### src/rtl/mips_pkg.sv
// Shared MIPS core definitions: control-word layout, bubble encoding and the
// primary opcodes that the control decoder and the pipeline registers agree on.
package mips_pkg;

  localparam int CTRL_W = 9;

  // Bit positions inside the EXE_MEM_WB control word.
  localparam int CTRL_REGDST   = 8;
  localparam int CTRL_ALUOP_HI = 7;
  localparam int CTRL_ALUOP_LO = 6;
  localparam int CTRL_ALUSRC   = 5;
  localparam int CTRL_BRANCH   = 4;
  localparam int CTRL_MEMREAD  = 3;
  localparam int CTRL_MEMWRITE = 2;
  localparam int CTRL_REGWRITE = 1;
  localparam int CTRL_MEMTOREG = 0;

  localparam logic [CTRL_W-1:0] CTRL_BUBBLE = '0;

  typedef enum logic [5:0] {
    OP_RTYPE = 6'h00,
    OP_BEQ   = 6'h04,
    OP_ADDI  = 6'h08,
    OP_LW    = 6'h23,
    OP_SW    = 6'h2B
  } opcode_e;

endpackage

### src/rtl/hazard_detect.sv
// Load-use hazard detector: compares the load sitting in EX against the
// source registers of the instruction in ID. Purely combinational.
module hazard_detect #(
  parameter int REG_ADDR_W = 5
) (
  input  logic                  ex_valid_i,
  input  logic                  ex_mem_read_i,
  input  logic [REG_ADDR_W-1:0] ex_rt_i,
  input  logic                  id_valid_i,
  input  logic                  id_regdst_i,
  input  logic                  id_mem_write_i,
  input  logic                  id_branch_i,
  input  logic [REG_ADDR_W-1:0] id_rs_i,
  input  logic [REG_ADDR_W-1:0] id_rt_i,
  output logic                  hazard_o
);

  logic src_rt;
  logic rs_match;
  logic rt_match;

  // rt is a read operand for R-type, stores and branches; for I-type ALU ops
  // and loads it is the destination, so matching it would be a false stall.
  assign src_rt   = id_regdst_i | id_mem_write_i | id_branch_i;
  assign rs_match = (ex_rt_i == id_rs_i);
  assign rt_match = src_rt & (ex_rt_i == id_rt_i);

  // $zero never carries a real dependency.
  assign hazard_o = ex_valid_i & ex_mem_read_i & (ex_rt_i != '0) &
                    id_valid_i & (rs_match | rt_match);

endmodule

### src/rtl/id_ex_stage.sv
// ID/EX pipeline register with load-use stall and bubble insertion.
// Optional saturating stall counter enabled by defining IDEX_STALL_CNT_EN.
module id_ex_stage
  import mips_pkg::*;
#(
  parameter int DATA_W     = 32,
  parameter int REG_ADDR_W = 5,
  parameter int CTRL_W     = mips_pkg::CTRL_W,
  parameter int CNT_W      = 32
) (
  input  logic                  clk,
  input  logic                  rst,
  input  logic [CTRL_W-1:0]     inControl,
  input  logic                  inValid,
  input  logic                  inFlush,
  input  logic [DATA_W-1:0]     inPC,
  input  logic [DATA_W-1:0]     inRegA,
  input  logic [DATA_W-1:0]     inRegB,
  input  logic [DATA_W-1:0]     inImm,
  input  logic [REG_ADDR_W-1:0] inRs,
  input  logic [REG_ADDR_W-1:0] inRt,
  input  logic [REG_ADDR_W-1:0] inRd,
  output logic                  outStall,
  output logic [CTRL_W-1:0]     outControl,
  output logic                  outValid,
  output logic [DATA_W-1:0]     outPC,
  output logic [DATA_W-1:0]     outRegA,
  output logic [DATA_W-1:0]     outRegB,
  output logic [DATA_W-1:0]     outImm,
  output logic [REG_ADDR_W-1:0] outRs,
  output logic [REG_ADDR_W-1:0] outRt,
  output logic [REG_ADDR_W-1:0] outRd
`ifdef IDEX_STALL_CNT_EN
  ,
  output logic [CNT_W-1:0]      outStallCount
`endif
);

  logic [CTRL_W-1:0]     ctrl_q, ctrl_d;
  logic                  valid_q, valid_d;
  logic                  capture;
  logic                  hazard;
  logic [DATA_W-1:0]     pc_q, rega_q, regb_q, imm_q;
  logic [REG_ADDR_W-1:0] rs_q, rt_q, rd_q;

  hazard_detect #(
    .REG_ADDR_W (REG_ADDR_W)
  ) u_hazard_detect (
    .ex_valid_i     (valid_q),
    .ex_mem_read_i  (ctrl_q[CTRL_MEMREAD]),
    .ex_rt_i        (rt_q),
    .id_valid_i     (inValid),
    .id_regdst_i    (inControl[CTRL_REGDST]),
    .id_mem_write_i (inControl[CTRL_MEMWRITE]),
    .id_branch_i    (inControl[CTRL_BRANCH]),
    .id_rs_i        (inRs),
    .id_rt_i        (inRt),
    .hazard_o       (hazard)
  );

  // A flush already squashes the ID instruction, so there is nothing to hold.
  assign outStall = hazard & ~inFlush;

  always_comb begin
    // NOTE: every always_comb output gets a default first so no path can
    // leave it unassigned and infer a latch.
    ctrl_d  = CTRL_BUBBLE;
    valid_d = 1'b0;
    capture = 1'b0;
    if (!inFlush && !hazard && inValid) begin
      ctrl_d  = inControl;
      valid_d = 1'b1;
      capture = 1'b1;
    end
  end

  // Bubbles only touch control and valid; data fields hold to avoid toggling.
  always_ff @(posedge clk or negedge rst) begin
    // NOTE: the reset state of every field is visible on the outputs, so the
    // data registers are reset too rather than left uninitialised.
    if (!rst) begin
      ctrl_q  <= CTRL_BUBBLE;
      valid_q <= 1'b0;
      pc_q    <= '0;
      rega_q  <= '0;
      regb_q  <= '0;
      imm_q   <= '0;
      rs_q    <= '0;
      rt_q    <= '0;
      rd_q    <= '0;
    end else begin
      // NOTE: state is updated with non-blocking assignments so every
      // register samples the pre-edge values regardless of statement order.
      ctrl_q  <= ctrl_d;
      valid_q <= valid_d;
      if (capture) begin
        pc_q   <= inPC;
        rega_q <= inRegA;
        regb_q <= inRegB;
        imm_q  <= inImm;
        rs_q   <= inRs;
        rt_q   <= inRt;
        rd_q   <= inRd;
      end
    end
  end

  assign outControl = ctrl_q;
  assign outValid   = valid_q;
  assign outPC      = pc_q;
  assign outRegA    = rega_q;
  assign outRegB    = regb_q;
  assign outImm     = imm_q;
  assign outRs      = rs_q;
  assign outRt      = rt_q;
  assign outRd      = rd_q;

`ifdef IDEX_STALL_CNT_EN
  logic [CNT_W-1:0] stall_cnt_q, stall_cnt_d;

  // Counts hazard bubbles only; saturates instead of wrapping.
  always_comb begin
    stall_cnt_d = stall_cnt_q;
    if (outStall && (stall_cnt_q != '1)) begin
      stall_cnt_d = stall_cnt_q + 1'b1;
    end
  end

  always_ff @(posedge clk or negedge rst) begin
    if (!rst) begin
      stall_cnt_q <= '0;
    end else begin
      stall_cnt_q <= stall_cnt_d;
    end
  end

  assign outStallCount = stall_cnt_q;
`endif

endmodule

### config.mk
export PLATFORM = ihp-sg13g2
export DESIGN_NAME = id_ex_stage
export DESIGN_NICKNAME = d
export VERILOG_FILES = /design/src/rtl/mips_pkg.sv /design/src/rtl/hazard_detect.sv /design/src/rtl/id_ex_stage.sv
export SDC_FILE = /design/constraint.sdc
export NUM_CORES = 1
export LEC_CHECK = 0
export ABC_AREA = 1
export BUFFER_PORTS_ARGS = -buffer_cell sg13g2_buf_4
export CORE_MARGIN = 20
export CORE_UTILIZATION = 49
export DETAILED_ROUTE_END_ITERATION = 6
export GPL_TIMING_DRIVEN = 0
export PLACE_DENSITY = 0.81
export SYNTH_ARGS = -nofsm -noshare
export SYNTH_HDL_FRONTEND = slang
export SYNTH_SLANG_ARGS = --single-unit
### constraint.sdc
create_clock -name clk -period 1.6 [get_ports clk]
set_input_delay 0.32 -clock clk [delete_from_list [all_inputs] [get_ports clk]]
set_output_delay 0.32 -clock clk [all_outputs]
set_load 0.005 [all_outputs]
Yosys cells after proc, flatten, opt, wreduce, memory -nomap -nowiden. Index checks and enable logic that the tools add are counted.

Register bits after elaboration: 153. Bits of input ports: 156. Output and inout bits: 154. Word-level logic and storage cells: 28.

Equality and inequality tests: 2. Multiplexer cells: 2. Bitwise operators: 10. Reductions and logical operators: 5.

Operator list (count): equality test 5 bit (2); 2-to-1 mux 9 bit (1); AND 1 bit (6); nonzero test 5 bit (1); bitwise OR 1 bit (3); logical AND 1 bit (2); logical NOT 1 bit (2); 2-to-1 mux 1 bit (1); NOT 1 bit (1).

Longest topological paths before layout. Gate-level depths: netlist of run 1.

Depth after elaboration: 9. Gate-level depth with buffers: 14. Depth with buffers taken out: 10.

Modules after synthesis. A second synthesis of run 1 with hierarchy kept.

Cell total of the unflattened synthesis: 671. Area, all modules: 11849.8 um^2.

By module, submodules not included: id_ex_stage (times used 1, cells each 644, area each 11563.2 um^2, sequential area each 7495.3 um^2); hazard_detect (times used 1, cells each 27, area each 286.7 um^2, sequential area each 0.0 um^2).

Worst setup path before layout of run 1. OpenSTA, ideal clock, no wires.

Path kind: in2out. From: input inRt[0]. To: output outStall. Arrival: 0.932 ns. Data required time: 1.280 ns. Slack: 0.348 ns. Stages: 9. Path buffers: 2. Path through: xnor2_1 nand2_1 nor2_2 nand2_1 nand2_1 nand2_2 buf_8 buf_1 nor2_1.

Word-level cells in the longest chain between the ends: 5.

Ends and longest elaborated chain: start: declaration (RTL line id_ex_stage.sv:21) `input logic [REG_ADDR_W-1:0] inRt,`; equality test 5 bit (RTL line hazard_detect.sv:26) `assign rt_match = src_rt & (ex_rt_i == id_rt_i);`; AND 1 bit (RTL line hazard_detect.sv:26); bitwise OR 1 bit (RTL line hazard_detect.sv:30) `id_valid_i & (rs_match | rt_match);`; AND 1 bit (RTL line hazard_detect.sv:30); AND 1 bit (RTL line id_ex_stage.sv:62) `assign outStall = hazard & ~inFlush;`; end: declaration (RTL line id_ex_stage.sv:23) `output logic outStall,`.

No other way between the ends.

Worst setup path after layout of run 1.
From: register rt_q[2], in the netlist outRt[2]. To: output outStall.

Word-level cells in the longest chain between the ends: 5. Elaborated cells between the ends (all ways): 9. Those cells by class: eq/ne: 2; bitwise: 6; reduce/logical: 1.

Ends and longest elaborated chain: start: declaration (RTL line id_ex_stage.sv:44) `logic [REG_ADDR_W-1:0] rs_q, rt_q, rd_q;`; start signal: assignment (RTL line id_ex_stage.sv:102) `rt_q <= inRt;`; equality test 5 bit or nonzero test 5 bit (tied branches) (RTL line hazard_detect.sv:26, hazard_detect.sv:29); AND 1 bit (on tied branches) (RTL line hazard_detect.sv:26, hazard_detect.sv:29); bitwise OR 1 bit or AND 1 bit (tied branches) (RTL line hazard_detect.sv:30, hazard_detect.sv:29); AND 1 bit * (RTL line hazard_detect.sv:30); AND 1 bit * (RTL line id_ex_stage.sv:62).

Every way passes the cells marked *; elsewhere a longest branch is shown, timed or not.

==> results.sh, run 1 <==
export IMPL_rr_startpoint="outRt[4]"
export IMPL_dp_cells=1057
export IMPL_totalWireLength_um=35700
export IMPL_crit_start="outRt[2]"
export IMPL_seq_area_frac_synth=0.599
export IMPL_power_density_nw_per_um2=596
export IMPL_cts_tree="done"
export IMPL_dpl_hpwl_um=28100
export IMPL_io_buffers=309
export IMPL_place_ws_ns=-1.20
export IMPL_worst_setup_path_start_kind="register"
export IMPL_grt_setup_unrepaired="yes"
export IMPL_drv_fanout=1
export IMPL_required_ns=1.28
export IMPL_setup_tns_ns=-0.0217
export IMPL_cts_sinks=153
export IMPL_yosys_top_cells_area="dfrbpq_1 60%, nand2_1 11%, nand3_1 10%"
export IMPL_tap_cells=0
export IMPL_cts_path_max_buffers=3
export IMPL_fp_dieH_um=200
export IMPL_run_status="finished with violations"
export IMPL_timing_final_ws_setup_ns=-0.0217
export IMPL_grt_start_max_net_pins=17
export IMPL_drcViolationCount=0
export IMPL_critPathCaptureType="output pin"
export IMPL_syn_to_final_growth_pct=56.2
export IMPL_post_drt_wl_per_cell_um=31.7
export IMPL_fin_cells=1126
export IMPL_grt_pass1_vias=6544
export IMPL_clkPwrFrac=0.369
export IMPL_comb_power_share=0.125
export IMPL_slew_violations=0
export IMPL_internal_power_mw=9.57
export IMPL_cts_max_level=5
export IMPL_drive_above_1_share=0.480
export IMPL_p_switching_mw=2.09
export IMPL_tightestPinTransition_ns=0.264
export IMPL_grt_use_total=0.118
export IMPL_netSwitchingFraction=0.179
export IMPL_drt_iter0_drc=257
export IMPL_yosys_top_cells_count="182 x nand2_1, 153 x dfrbpq_1, 144 x nand3_1, 113 x nand2_2, 23 x buf_1"
export IMPL_nFillCells=986
export IMPL_irDropWorstVdd_mv=10.4
export IMPL_synth_most_common_cell="nand2_1"
export IMPL_postPlaceCellArea_um2=17500
export IMPL_cts_root_buf="buf_8"
export IMPL_drv_cap=0
export IMPL_grt_antenna_before_repair=0
export IMPL_clk_pin_slew_worst_paths_ns=0.02
export IMPL_ant_nets=0
export IMPL_crit_top_cell="nand2_2"
export IMPL_grt_pass1_wl_um=51200
export IMPL_yosys_register_bits=153
export IMPL_routabilityCongestion=0.624
export IMPL_min_period_over_period=1.01
export IMPL_worst_hold_path_type="in -> reg"
export IMPL_synth_cell_types=18
export IMPL_synthesis_area_um2=12500
export IMPL_die_area_um2=39900
export IMPL_clock_latency_ns=0.37
export IMPL_diodes=0
export IMPL_synth_top_cell_by_area="dfrbpq_1"
export IMPL_worstPathMaxFanout=4
export IMPL_final_min_clock_period_ns=1.62
export IMPL_finalClockSkew_ns=0.00360
export IMPL_arrival_ns=1.30
export IMPL_yosys_warnings=1
export IMPL_hold_viol_final=0
export IMPL_start_util=0.507
export IMPL_cp_cell_sequence="xnor2_1, nand2_1, nor2_2, nand2_2, nand2_2, nand2_2, buf_8, buf_16, nor2_2, buf_8"
export IMPL_slew_headroom=0.895
export IMPL_hp_start="inControl[1]"
export IMPL_numCtsBuffers=49
export IMPL_final_net_count=1277
export IMPL_grt_ovfl_total=0
export IMPL_violations="max-fanout violations, negative setup slack"
export IMPL_slowest_stage="dfrbpq_2"
export IMPL_synth_top_cell_area_share=0.599
export IMPL_syn_avg_cell_area_um2=18.6
export IMPL_timing_fmax_ghz=0.617
export IMPL_worst_setup_path_type="reg -> out"
export IMPL_num_io_pins=310
export IMPL_cts_hold_buffers=0
export IMPL_ys_flop_type="dfrbpq_1"
export IMPL_slowest_delay_ns=0.21
export IMPL_core_um2=24700
export IMPL_setup_violations=1
export IMPL_via_count=6109
export IMPL_synthCells=673
export IMPL_dr_pass1_iters=4
export IMPL_p_seq_frac=0.506
export IMPL_stdcell_area_um2=19500
export IMPL_total_power_mw=11.7
export IMPL_dieWidth_um=200
export IMPL_rows=41
export IMPL_p_leak_nw=532
export IMPL_synth_fp_nets=829
export IMPL_avgViaCountPerCell=5.43
-- stage by stage --
| step | hold WS, ns | utilization |
|---|---|---|
| 5_1_grt | 0.0730 | 0.791 |
| 4_1_cts | 0.0824 | 0.788 |
| 2_1_floorplan | 0.272 | - |
| 3_5_place_dp | 0.280 | 0.710 |
| 3_3_place_gp | 0.276 | 0.688 |
| 6_report | 0.100 | 0.791 |
-- critical path: cells and delay by family (launching register included) --
kind / cells / cell delay (ns)
simple gates: 6 / 0.37
buf+inv: 3 / 0.25
flops: 1 / 0.21
xor+xnor: 1 / 0.10
-- flip-flops by register name (all words and copies together) (netlist names) --
name        count
outImm         32
outPC          32
outRegA        32
outRegB        32
outControl      9
outRd           5
outRs           5
outRt           5
outValid        1
-- layout make-up --
class / count / area [um^2] / area share
Clock inverter: 7 / 38.1 / 0.00195
Sequential cell: 153 / 7500 / 0.384
Timing Repair Buffer: 397 / 5430 / 0.278
Clock buffer: 49 / 1500 / 0.0770
Inverter: 2 / 10.9 / 0.000557
Buffer: 50 / 878 / 0.0449
Multi-Input combinational cell: 468 / 4180 / 0.214
-- kinds of logic after synthesis --
group / after synthesis / synth area share
compound gates: 1 / 0.000725
xor+xnor: 10 / 0.0116
buf+inv: 52 / 0.0677
flops: 153 / 0.599
simple gates: 457 / 0.321
-- timing repair --
action | 4_1_cts | 5_1_grt
gates resized for setup | 53 | 25
setup endpoints to repair | 144 | 130
hold endpoints to repair | 0 | 0
pin swaps | 3 | 5
setup buffers | 12 | 3
-- power by group through the flow --
stage	Combinational [mW]	Sequential (mW)	Clock (mW)
after detailed placement	1.42	5.92	0
after floorplan	0.428	5.89	0
final	1.46	5.89	4.30
after global routing	1.57	5.92	4.51
after CTS	1.46	5.89	4.32
after global placement	1.35	5.91	0
-- per-layer routing --
metal,wire (um),global-route usage,up-vias
Metal5,18,0,-
Metal4,977,0.00157,2
Metal3,16800,0.195,104
Metal2,17900,0.283,2796
Metal1,-,-,3207
-- worst paths after layout --
path / to / slack, ns / cells after the start
hold reg to reg: outPC[16] / 0.28 / 2
setup / recovery: outStall / -0.02 / 10
setup reg to reg: outPC[20] / 0.03 / 16
hold / removal: outControl[1] / 0.10 / 2
min in group asynchronous: outPC[19] / 0.30 / 2
max in group asynchronous: outRd[2] / 0.68 / 4
-- cells in the final DEF, fill, tap and decap left out --
| master | Yosys | layout |
|---|---|---|
| buf_4 | 2 | 316 |
| nand2_1 | 182 | 180 |
| dfrbpq_1 | 153 | 148 |
| nand3_1 | 144 | 144 |
| nand2_2 | 113 | 115 |
| buf_1 | 23 | 79 |
| buf_8 | 11 | 52 |
| buf_16 | 7 | 27 |
| buf_2 | 7 | 22 |
| inv_1 | 2 | 9 |
| nor2b_1 | 9 | 9 |
| xnor2_1 | 6 | 6 |
| nor2_1 | 6 | 5 |
| dfrbpq_2 | 0 | 5 |
| xor2_1 | 4 | 4 |
| nor2_2 | 1 | 2 |
| nor2b_2 | 1 | 1 |
| nor3_1 | 1 | 1 |
| a21oi_1 | 1 | 1 |
Power figures use the tool's default switching activity.
==> inputs of run 2 (changes only) <==
Settings changed: GPL_TIMING_DRIVEN 0 to not set.
==> run 2 against run 1 <==
  * The run ends with max-fanout violations unresolved
  * Total power is 0.97% lower
  * Maximum frequency increased by 5.0%
  * Global-route usage decreased by 0.83 points
  * Hold slack better by 0.0022 ns
  * Count of clock-buffer cells in the layout stayed put
  * Register-to-register slack improved by 0.13 ns
  * Cell area is 4.0% lower
==> results.sh, run 2 (synthesized netlist as in run 1, its figures left out) <==
export IMPL_die_area_um2=39900
export IMPL_cts_root_buf="buf_8"
export IMPL_grt_antenna_before_repair=0
export IMPL_grt_setup_unrepaired="yes"
export IMPL_cts_tree="done"
export IMPL_dp_cells=1041
export IMPL_clock_latency_ns=0.37
export IMPL_wl_metal4_um=349
export IMPL_dr_pass1_iters=4
export IMPL_violations="max-fanout violations"
export IMPL_rows=41
export IMPL_hold_viol_final=0
export IMPL_required_ns=1.28
export IMPL_worst_setup_path_type="reg -> out"
export IMPL_fin_util=0.760
export IMPL_worst_hold_path_type="in -> reg"
export IMPL_fp_dieH_um=200
export IMPL_critPathCaptureType="output pin"
export IMPL_irDropWorstVdd_mv=11.7
export IMPL_grt_pass1_wl_um=48300
export IMPL_start_util=0.507
export IMPL_highest_layer="Metal5"
export IMPL_final_net_count=1253
export IMPL_drive_above_1_share=0.463
export IMPL_cts_sinks=153
export IMPL_slew_headroom=0.907
export IMPL_numCtsBuffers=49
export IMPL_via_count=5971
export IMPL_diodes=0
export IMPL_drv_cap=0
export IMPL_clk_pin_slew_worst_paths_ns=0.03
export IMPL_drcViolationCount=0
export IMPL_avgViaCountPerCell=5.42
export IMPL_final_min_clock_period_ns=1.54
export IMPL_mostFrequentLayoutCell="buf_4"
export IMPL_slowest_stage="dfrbpq_2"
export IMPL_totalWireLength_um=32900
export IMPL_cts_max_level=5
export IMPL_slew_violations=0
export IMPL_io_buffers=309
export IMPL_postPlaceCellArea_um2=17200
export IMPL_ant_nets=0
export IMPL_cts_path_max_buffers=3
export IMPL_tap_cells=0
export IMPL_tightestPinTransition_ns=0.232
export IMPL_core_um2=24700
export IMPL_drv_fanout=1
export IMPL_dpl_hpwl_um=26700
export IMPL_post_drt_wl_per_cell_um=29.9
export IMPL_grt_use_total=0.109
export IMPL_total_power_mw=11.5
export IMPL_dr_wl_metal3_um=16100
export IMPL_grt_ovfl_total=0
export IMPL_timing_fmax_ghz=0.647
export IMPL_routabilityCongestion=0.627
export IMPL_fin_cells=1102
export IMPL_p_leak_nw=564
export IMPL_wl_metal2_um=16500
export IMPL_syn_to_final_growth_pct=50.0
export IMPL_finalClockSkew_ns=0.00602
export IMPL_worst_setup_path_start_kind="register"
export IMPL_arrival_ns=1.22
export IMPL_setup_violations=0
export IMPL_grt_pass1_vias=6482
export IMPL_worstPathMaxFanout=4
export IMPL_num_io_pins=310
export IMPL_dieWidth_um=200
export IMPL_most_common_layout_cells="313 x buf_4, 182 x nand2_1, 148 x dfrbpq_1"
export IMPL_stdcell_area_um2=18800
export IMPL_drt_iter0_drc=220
export IMPL_grt_start_max_net_pins=17
export IMPL_run_status="finished with violations"
export IMPL_crit_top_cell="nand2_1"
export IMPL_power_density_nw_per_um2=615
export IMPL_min_period_over_period=0.966
export IMPL_regToRegSetupSlack_ns=0.16
export IMPL_slowest_delay_ns=0.21
export IMPL_cp_cell_sequence="xnor2_1, nand2_1, nor2b_2, nand2_1, nand2_1, nand2_2, buf_8, nor2_2, buf_4"
## run 2: cell types whose count changed in the layout (fill, tap and decap cells not counted)
cell / change
buf_2: -5
nand2_2: -2
buf_1: +4
buf_8: -9
buf_4: -3
nand2_1: +2
buf_16: -11
## run 2: worst max-delay path: cells and delay by family (launching register included)
family	cells	cell delay [ns]
flops	1	0.21
buf+inv	2	0.19
simple gates	6	0.36
xor+xnor	1	0.10
## run 2: through the flow
step	worst slack, ns	hold slack, ns	setup TNS (ns)
2_1_floorplan	0.348	0.272	0
3_3_place_gp	0.0870	0.277	0
3_5_place_dp	0.0665	0.280	0
4_1_cts	0.00569	0.0756	0
5_1_grt	-0.0349	0.0641	-0.0349
6_report	0.0550	0.102	0
## run 2: worst paths after layout
path | start | endpoint | depth (start not counted)
setup / recovery | outRt[0] | outStall | 9
max in group asynchronous | rst | outImm[19] | 3
min in group asynchronous | rst | outRegB[29] | 1
hold reg to reg | outRegB[3] | outRegB[3] | 2
hold / removal | inControl[5] | outControl[5] | 2
setup reg to reg | outRt[1] | outPC[8] | 11
## run 2: what timing repair did
action / in CTS / in global routing
setup endpoints to repair: 1 / 1
hold buffers: 0 / 0
pin swaps: 0 / 1
setup buffers: 4 / 1
gates resized for setup: 5 / 3
## run 2: where the power goes
part / switching (mW) / internal (mW)
combinational: 0.533 / 0.832
clock: 1.30 / 2.97
sequential: 0.200 / 5.70
## run 2: metal layers
metal / GRT usage / vias to the layer above
Metal5: 0 / -
Metal4: 0.000224 / 4
Metal3: 0.188 / 87
Metal2: 0.255 / 2733
Metal1: - / 3147
## run 2: area by class of cell
type | instances | area, um^2
flip-flops and latches | 153 | 7500
clock inverters | 7 | 38.1
repair buffers | 423 | 5540
clock buffers | 49 | 1500
inverters | 2 | 10.9
fillers | 1012 | 5930
multi-input cells | 468 | 4170
